**src/rtl/control_led.sv**
```systemverilog
// control_led: proximity LED driver; steady for near, blinking for mid, off for far or stale echo widths
module control_led #(
    parameter int unsigned NEAR_TH    = 3000,
    parameter int unsigned FAR_TH     = 12000,
    parameter int unsigned BLINK_HALF = 25_000_000,
    parameter int unsigned TIMEOUT    = 50_000_000
) (
    input  logic        clk,
    input  logic        rst,
    input  logic [31:0] echo_duration,
    output logic        aux,
    output logic [1:0]  zone
);
    localparam logic [1:0] NONE = 2'd0;
    localparam logic [1:0] NEAR = 2'd1;
    localparam logic [1:0] MID  = 2'd2;
    localparam logic [1:0] FAR  = 2'd3;
    localparam logic [31:0] near_th = NEAR_TH;
    localparam logic [31:0] far_th  = FAR_TH;
    localparam logic [31:0] blink_last = BLINK_HALF - 1;
    localparam logic [31:0] stale_last = TIMEOUT - 1;
    logic [31:0] meas, stale_cnt, blink_cnt;
    logic        valid;
    logic [1:0]  cls;
    always_comb cls = !valid ? NONE : meas < near_th ? NEAR : meas < far_th ? MID : FAR;
    always_ff @(posedge clk) begin
        if (rst) begin
            meas      <= '0;
            valid     <= 1'b0;
            stale_cnt <= '0;
            blink_cnt <= '0;
            zone      <= NONE;
            aux       <= 1'b0;
        end else begin
            if (echo_duration != '0) begin
                meas      <= echo_duration;
                valid     <= 1'b1;
                stale_cnt <= '0;
            end else if (valid) begin
                if (stale_cnt == stale_last) valid <= 1'b0;
                else stale_cnt <= stale_cnt + 1'b1;
            end
            zone      <= cls;
            blink_cnt <= (cls == MID && zone == MID && blink_cnt != blink_last) ? blink_cnt + 1'b1 : '0;
            aux       <= cls == NEAR || (cls == MID && (zone != MID || (blink_cnt == blink_last ? ~aux : aux)));
        end
    end
endmodule

```
**config.mk**
```make
export PLATFORM = asap7
export DESIGN_NAME = control_led
export DESIGN_NICKNAME = d
export VERILOG_FILES = /design/src/rtl/control_led.sv
export SDC_FILE = /design/constraint.sdc
export NUM_CORES = 1
export LEC_CHECK = 0
export ABC_CLOCK_PERIOD_IN_PS = 590
export BUFFER_PORTS_ARGS = -buffer_cell BUFx4_ASAP7_75t_R
export CAP_MARGIN = 0
export CORE_ASPECT_RATIO = 0.7
export CORE_MARGIN = 1
export CORE_UTILIZATION = 55
export CORNER = BC
export CTS_CLUSTER_SIZE = 10
export DETAILED_ROUTE_END_ITERATION = 8
export PLACE_DENSITY = 0.79
export SYNTH_ARGS = -nofsm -noshare
export SYNTH_HDL_FRONTEND = slang
export SYNTH_SLANG_ARGS = --single-unit
```
**constraint.sdc**
```tcl
# times in ps, capacitances in fF
create_clock -name clk -period 590 [get_ports clk]
set_clock_uncertainty 10 [all_clocks]
set_input_delay 29.5 -clock clk [delete_from_list [all_inputs] [get_ports clk]]
set_output_delay 29.5 -clock clk [all_outputs]
set_load 2 [all_outputs]
```
==> results of run 1 <==
## through the flow
stage	instances	setup WS (ps)	hold slack [ps]	cell area [um^2]
3_3_place_gp	514	264	25.9	65.1
2_1_floorplan	427	338	14.2	60.6
6_report	586	279	3.22	71.0
5_1_grt	586	273	0.249	71.0
3_5_place_dp	514	263	26.4	65.1
4_1_cts	563	303	0.0193	69.4
## sequential cells by signal, indices dropped and copies added, names as in the netlist
signal / flops
blink_cnt: 32
stale_cnt: 32
meas: 29
zone: 2
aux: 1
valid: 1
## routing by layer
metal / track usage, % / wire length, um
M4: 3.69 / 92
M3: 14.2 / 467
M7: 0 / 0
M6: 0 / 0
M5: 1.99 / 18
M2: 19.4 / 448
## power by group through the flow
stage / registers [mW] / clock network (mW) / logic (mW)
after floorplan: 0.261 / 0 / 0.0114
after global placement: 0.262 / 0 / 0.0215
after detailed placement: 0.262 / 0 / 0.0218
after CTS: 0.252 / 0.154 / 0.0266
after global routing: 0.252 / 0.160 / 0.0315
final: 0.252 / 0.153 / 0.0304
## logic make-up after synthesis
family	share of synthesized area [%]
AO/OA/AOI/OAI	12.7
AND/OR/NAND/NOR	33.7
flip-flops	46.6
XOR/XNOR	3.97
buffers and inverters	2.98
## area by class of cell
cell class	count	area share, %
Timing Repair Buffer	94	11.1
Clock buffer	12	2.18
Tap cell	64	2.63
Clock inverter	3	0.369
Inverter	14	0.862
Sequential cell	97	39.8
Multi-Input combinational cell	302	43.0
## synthesized netlist by cell type, types with 7 or more instances
cell / instances / area [um^2]
AND2x2: 11 / 0.962
INVx1: 14 / 0.612
AND4x1: 10 / 1.02
OR3x1: 23 / 2.01
AND3x1: 50 / 4.37
OAI21x1: 22 / 2.57
OA21x2: 32 / 3.27
DFFHQNx1: 97 / 28.3
OR4x1: 19 / 1.94
OA211x2: 7 / 0.816
OR5x1: 8 / 0.933
XOR2x2: 12 / 1.92
NOR2x1: 33 / 2.89
NAND2x1: 29 / 2.54
BUFx2: 10 / 0.729
OR2x2: 17 / 1.49
## worst max-delay path, cell delays in order
cell and delay, ps:
BUFx2 11, BUFx2 13, BUFx4 18, OR4x1 27, OR5x1 35, OR4x1 27
BUFx3 40, NOR2x1 90, OAI21x1 23, AOI21x1 13
## final timing paths
path              endpoint  depth (start not counted)  slack [ps]         startpoint
max           stale_cnt[4]                         10         279  echo_duration[14]
min               meas[22]                          3           3  echo_duration[22]
max reg2reg  stale_cnt[25]                          6         320       stale_cnt[2]
min reg2reg   stale_cnt[4]                          1          26       stale_cnt[4]
==> flow_summary_export.csv, run 1 <==
group,metric,value,unit
worst_hold_path,hp-class,"in -> reg",
timing,finalHoldViolCount,0,
layout,mostFrequentLayoutCells,"97 x DFFHQNx1, 58 x BUFx2, 50 x AND3x1",
layout,drive_above_1_share,39.3,%
detailed_routing,drt-wirelength-per-cell,1.75,um
layout,nFillCells,482,
die,start_util,56.3,%
place,port_buffers,36,
global_route,grt_pass1_wl,1650,um
power,p_sw_share,22.4,%
worst_setup_path,cp_max_fo,32,
clocking,cts.clk_slew.worst_paths,21,ps
detailed_routing,drt_pass1_iterations,4,
worst_setup_path,end_kind,"register",
timing,min_period,311,ps
power,p_per_area,6130,mW/mm^2
clocking,cts_resized,0,
global_route,grt_pass1_vias,3729,
timing,final-setup-viol-count,0,
power,p_leak,42.6,nW
detailed_routing,drt_wl_total,1030,um
synth,ys.flop_type,"DFFHQNx1",
clocking,cts_tree,"built",
layout,antenna_cells,0,
worst_setup_path,critical_path_class,"in -> reg",
detailed_routing,vias,4103,
synth,synthesis.nets,461,
detailed_routing,ant_nets,0,
power,p_sw,97.4,uW
clocking,htree_levels,3,
run,maxCapViolations,0,
place,globalplace.congestion,0.523,
detailed_routing,drt_iter0_drc,81,
die,die_y,10.8,um
clocking,clockRootBuffer,"BUFx4",
layout,syn_to_final_growth,17.1,%
timing,grt_setup_unrepaired,"false",
die,fp.coreArea,108,um^2
worst_setup_path,cp-start-kind,"primary input",
timing,slew_headroom,49.8,%
status,status,"finished clean",
power,pwr-share-comb,7.0,%
layout,layout.nets,552,
worst_setup_path,worstPathArrival,338,ps
timing,timing.fmax,3210,MHz
synth,ys_seq_area_share,46.6,%
synth,synth_cell_types,31,
die,die-width,14.5,um
synth,synth_cells,427,
layout,final_common_cell,"DFFHQNx1",
power,power,435,uW
die,die_area,157,um^2
worst_setup_path,critPathRequiredTime,617,ps
clocking,clk_latency,49,ps
layout,multi_input_area,30.5,um^2
global_route,grt_util_all_layers,8.01,%
power,p_int,338,uW
clocking,cts_setup_buffers,0,
clocking,ctsHoldBuffers,34,
layout,regArea,28.3,um^2
clocking,cts_made_buffers,9,
detailed_routing,vias_per_cell,7.00,
synth,ys_async_sr_fraction,0,%
timing,setup-tns-final,0,ps
die,pin_count,37,
power,irDropWorstVdd,2.13,mV
global_route,grt_overflow_total,0,
layout,fin_util,65.9,%
synth,synth_area,60.6,um^2
place,dp_hpwl,677,um
timing,period_share,52.8,%
die,rows,32,
power,clockPowerShare,35.1,%
timing,tightest_slew,161,ps
clocking,cts.sinks,97,
clocking,cts_buffer_depth,2,
synth,yosysWarnings,1,
global_route,grt_max_degree,33,
timing,finalMaxSlewViolations,0,
synth,synth.avg_cell_area,0.142,um^2
detailed_routing,drc,0,
power,seq_power_share,58.0,%
synth,ys_ff_latch,97,
Power figures use the tool's default switching activity.
==> run 2, diff against run 1 <==
ABC_CLOCK_PERIOD_IN_PS = 260   (was 590)
CORE_UTILIZATION = 54   (was 55)
PLACE_DENSITY = 0.81   (was 0.79)
clock period = 260 ps   (was 590 ps; I/O delays follow)
==> flow_summary_export.csv, run 2 (synthesis results as in run 1) <==
group,metric,value,unit
status,status,"finished clean",
layout,drive_above_1_share,45.3,%
clocking,clockRootBuffer,"BUFx4",
layout,syn_to_final_growth,25.4,%
worst_setup_path,cp-start-kind,"register",
clocking,htree_levels,3,
timing,tightest_slew,69.2,ps
detailed_routing,drc,0,
layout,mostFrequentLayoutCells,"96 x DFFHQNx1, 92 x BUFx2, 50 x AND3x1",
worst_setup_path,critical_path_class,"reg -> reg",
die,rows,32,
worst_setup_path,worstPathArrival,287,ps
die,start_util,55.5,%
timing,timing.fmax,3920,MHz
layout,layout.nets,607,
worst_setup_path,critPathRequiredTime,292,ps
power,p_leak,47.7,nW
clocking,cts_tree,"built",
clocking,cts.clk_slew.worst_paths,23,ps
die,die_y,10.9,um
place,globalplace.congestion,0.525,
layout,design_area,76.0,um^2
place,dp_hpwl,707,um
die,pin_count,37,
worst_setup_path,end_kind,"register",
clocking,cts_buffer_depth,2,
detailed_routing,drt-wirelength-per-cell,1.81,um
die,die-width,14.7,um
global_route,grt_pass1_vias,4265,
run,maxCapViolations,0,
timing,min_period,255,ps
power,irDropWorstVdd,4.68,mV
worst_setup_path,cp_max_fo,14,
place,post-place-ws,3.09,ps
global_route,grt_pass1_wl,1910,um
timing,period_share,98.2,%
timing,slew_headroom,78.4,%
place,place_area,67.0,um^2
layout,nFillCells,464,
place,port_buffers,36,
timing,setup-tns-final,0,ps
die,die_area,159,um^2
global_route,grt_overflow_total,0,
detailed_routing,vias,4485,
power,p_per_area,13900,mW/mm^2
timing,timing.final.ws_setup,4.70,ps
timing,finalMaxSlewViolations,0,
global_route,grt_max_degree,33,
detailed_routing,drt_pass1_iterations,4,
layout,antenna_cells,0,
detailed_routing,drt_iter0_drc,145,
global_route,grt_util_all_layers,9.06,%
detailed_routing,ant_nets,0,
layout,fin_util,69.6,%
layout,final_common_cell,"DFFHQNx1",
detailed_routing,drt_wl_total,1160,um
timing,finalHoldViolCount,0,
clocking,cts.sinks,97,
timing,hold_ws,6.79,ps
clocking,clk_latency,50,ps
timing,grt_setup_unrepaired,"false",
detailed_routing,vias_per_cell,6.99,
clocking,cts_made_buffers,9,
timing,final-setup-viol-count,0,
die,fp.coreArea,109,um^2
clocking,cts_setup_buffers,0,
layout,reg_top3,"blink_cnt x32, stale_cnt x32, meas x29",
worst_hold_path,hp-class,"in -> reg",
==> run 2: path summary, 6_finish.rpt <==
check,startpoint,to,slack [ps],depth (start not counted)
worst max-delay path,stale_cnt[2],stale_cnt[25],5,6
worst min-delay path,echo_duration[9],meas[9],7,5
worst max register to register,stale_cnt[2],stale_cnt[25],5,6
worst min register to register,stale_cnt[4],stale_cnt[4],26,1
==> run 2: area by class of cell <==
cell class                 count  area [um^2]  area share (%)
multi-input combinational    302         30.5            40.2
sequential                    97         28.3            37.2
timing repair buffer         149         12.3            16.2
clock buffer                  13         1.90            2.49
tap                           64         1.87            2.45
inverter                      14        0.612           0.806
clock inverter                 3        0.510           0.671
==> run 2: what timing repair did <==
item                                    4_1_cts  5_1_grt
hold buffers                                 91        0
hold endpoints to repair                     32        0
endpoints found under the setup margin        0        1
resized for setup                             0        1
==> run 2: metal layers <==
layer	part of all wire [%]	wire, um	global-route usage [%]	up-vias
M4	8.5	99	3.59	27
M5	2.2	25	2.04	0
M3	51	586	18.1	226
M1	-	-	-	1812
M7	0	0	0	-
M6	0	0	0	0
M2	39	449	20.4	2420
==> run 2: through the flow <==
| step | power [mW] | std cells |
|---|---|---|
| after floorplan | 0.619 | 427 |
| after global placement | 0.643 | 535 |
| after detailed placement | 0.644 | 535 |
| after CTS | 1.05 | 642 |
| after global routing | 1.08 | 642 |
| final | 1.06 | 642 |
==> run 2: critical path: stages, from the launching register on <==
cell and delay [ps]:
DFFHQNx2 54, OR5x1 39, OR3x1 29, OR3x2 41
OR3x1 32, XOR2x2 27, AND2x2 14
==> run 2: power breakdown <==
group          switching, mW  internal [mW]  leakage [nW]
clock                  0.203          0.200          1.88
sequential           0.00827          0.564          15.9
combinational         0.0269         0.0547          30.0
==> run 3, diff against run 2 <==
PLACE_DENSITY = 0.78   (was 0.81)
==> flow_summary_export.csv, run 3 (synthesis results as in run 1) <==
group,metric,value,unit
detailed_routing,drt_wl_total,1090,um
timing,period_share,94.1,%
worst_setup_path,cp-startpoint,"stale_cnt[3]",
run,maxCapViolations,0,
clocking,cts_setup_buffers,0,
clocking,clockRootBuffer,"BUFx4",
global_route,grt.busiest_layer,"M2",
clocking,ctsHoldBuffers,91,
power,seq_power_share,57.3,%
global_route,use_m3,17.1,%
global_route,use_m2,20.3,%
die,die_area,159,um^2
global_route,grt_pass1_vias,4246,
power,p_per_area,13200,mW/mm^2
die,die_y,10.9,um
power,p_int,770,uW
clocking,cts.sinks,97,
clocking,cts.clk_slew.worst_paths,22,ps
timing,min_period,245,ps
worst_setup_path,critPathRequiredTime,292,ps
layout,antenna_cells,0,
clocking,cts_resized,0,
worst_setup_path,rrSetupSlack,15,ps
die,pin_count,37,
place,globalplace.congestion,0.520,
timing,hold_ws,8.44,ps
layout,nFillCells,476,
timing,finalHoldViolCount,0,
timing,timing.fmax,4090,MHz
detailed_routing,vias,4375,
worst_setup_path,reg2regPathDepth,6,
clocking,cts_tree,"built",
detailed_routing,drc,0,
layout,drive_above_1_share,45.3,%
die,die-width,14.7,um
global_route,grt_util_all_layers,8.76,%
worst_setup_path,cp_max_fo,14,
timing,timing.final.ws_setup,15.2,ps
die,fp.coreArea,109,um^2
layout,final_common_cell,"DFFHQNx1",
clocking,htree_levels,3,
worst_setup_path,critical_path_class,"reg -> reg",
timing,slew_headroom,69.5,%
worst_setup_path,end_kind,"register",
worst_hold_path,hp-class,"in -> reg",
worst_setup_path,cp-start-kind,"register",
power,p_sw,227,uW
worst_setup_path,endpoint,"stale_cnt[25]",
detailed_routing,drt_iter0_drc,93,
layout,reg_top3,"blink_cnt x32, stale_cnt x32, meas x29",
place,post-place-ws,14.0,ps
power,pwr-share-comb,8.1,%
worst_setup_path,reg2reg_from,"stale_cnt[3]",
worst_setup_path,worstPathArrival,276,ps
place,dp_cells,538,
layout,syn_to_final_growth,24.6,%
detailed_routing,ant_nets,0,
die,start_util,55.5,%
detailed_routing,vias_per_cell,6.79,
power,clockPowerShare,34.5,%
place,dp_hpwl,714,um
layout,multi_input_area,30.5,um^2
layout,regArea,28.3,um^2
timing,finalMaxSlewViolations,0,
layout,layout.nets,610,
global_route,grt_overflow_total,0,
detailed_routing,drt_pass1_iterations,4,
power,p_sw_share,22.8,%
global_route,grt_pass1_wl,1850,um
timing,setup-tns-final,0,ps
detailed_routing,drt-wirelength-per-cell,1.70,um
layout,mostFrequentLayoutCells,"97 x DFFHQNx1, 91 x BUFx2, 50 x AND3x1",
status,status,"finished clean",
worst_setup_path,rr_endpoint,"stale_cnt[25]",
place,port_buffers,36,
timing,final-setup-viol-count,0,
global_route,m4_usage,3.19,%
die,rows,32,
power,p_leak,47.5,nW
power,irDropWorstVdd,4.51,mV
worst_hold_path,hp-start,"echo_duration[25]",
timing,grt_setup_unrepaired,"false",
timing,tightest_slew,97.7,ps
layout,fin_util,69.2,%
clocking,cts_buffer_depth,2,
global_route,grt_max_degree,26,
clocking,clk_latency,50,ps
clocking,cts_made_buffers,9,
layout,stdcell_count,644,
run 3: cell type report:
cell class,count,area share [%]
Clock buffer,11,1.95
Inverter,14,0.810
Multi-Input combinational cell,302,40.4
Timing Repair Buffer,152,16.5
Sequential cell,97,37.4
Clock inverter,4,0.386
Tap cell,64,2.47
run 3: power by group through the flow:
stage	clock network [mW]	registers (mW)	logic, mW
after CTS	0.344	0.572	0.0792
after detailed placement	0	0.594	0.0501
final	0.345	0.572	0.0809
after global placement	0	0.594	0.0497
after global routing	0.360	0.572	0.0836
after floorplan	0	0.593	0.0259
run 3: worst max-delay path, stage by stage, from the launching register on:
cell	delay, ps
DFFHQNx1	45
OR5x1	39
OR3x1	28
OR3x2	41
OR3x1	32
XOR2x2	27
AND2x2	14
run 3: layer usage:
metal / vias to the layer above / wire [um]
M1: 1817 / -
M2: 2332 / 457
M3: 205 / 535
M4: 21 / 83
M5: 0 / 18
M6: 0 / 0
M7: - / 0
run 3: worst min-delay path by stage:
| stage | endpoint | slack [ps] | depth (start not counted) |
|---|---|---|---|
| after floorplan | valid | -2 | 1 |
| after global placement | valid | 17 | 2 |
| after detailed placement | valid | 17 | 2 |
| after CTS | meas[30] | 7 | 5 |
| after global routing | meas[24] | 6 | 5 |
| final | meas[25] | 8 | 5 |
run 3: through the flow:
stage	power [mW]	instance area, um^2
2_1_floorplan	0.619	60.6
3_3_place_gp	0.644	67.2
6_report	0.997	75.6
4_1_cts	0.996	75.6
5_1_grt	1.02	75.6
3_5_place_dp	0.644	67.2
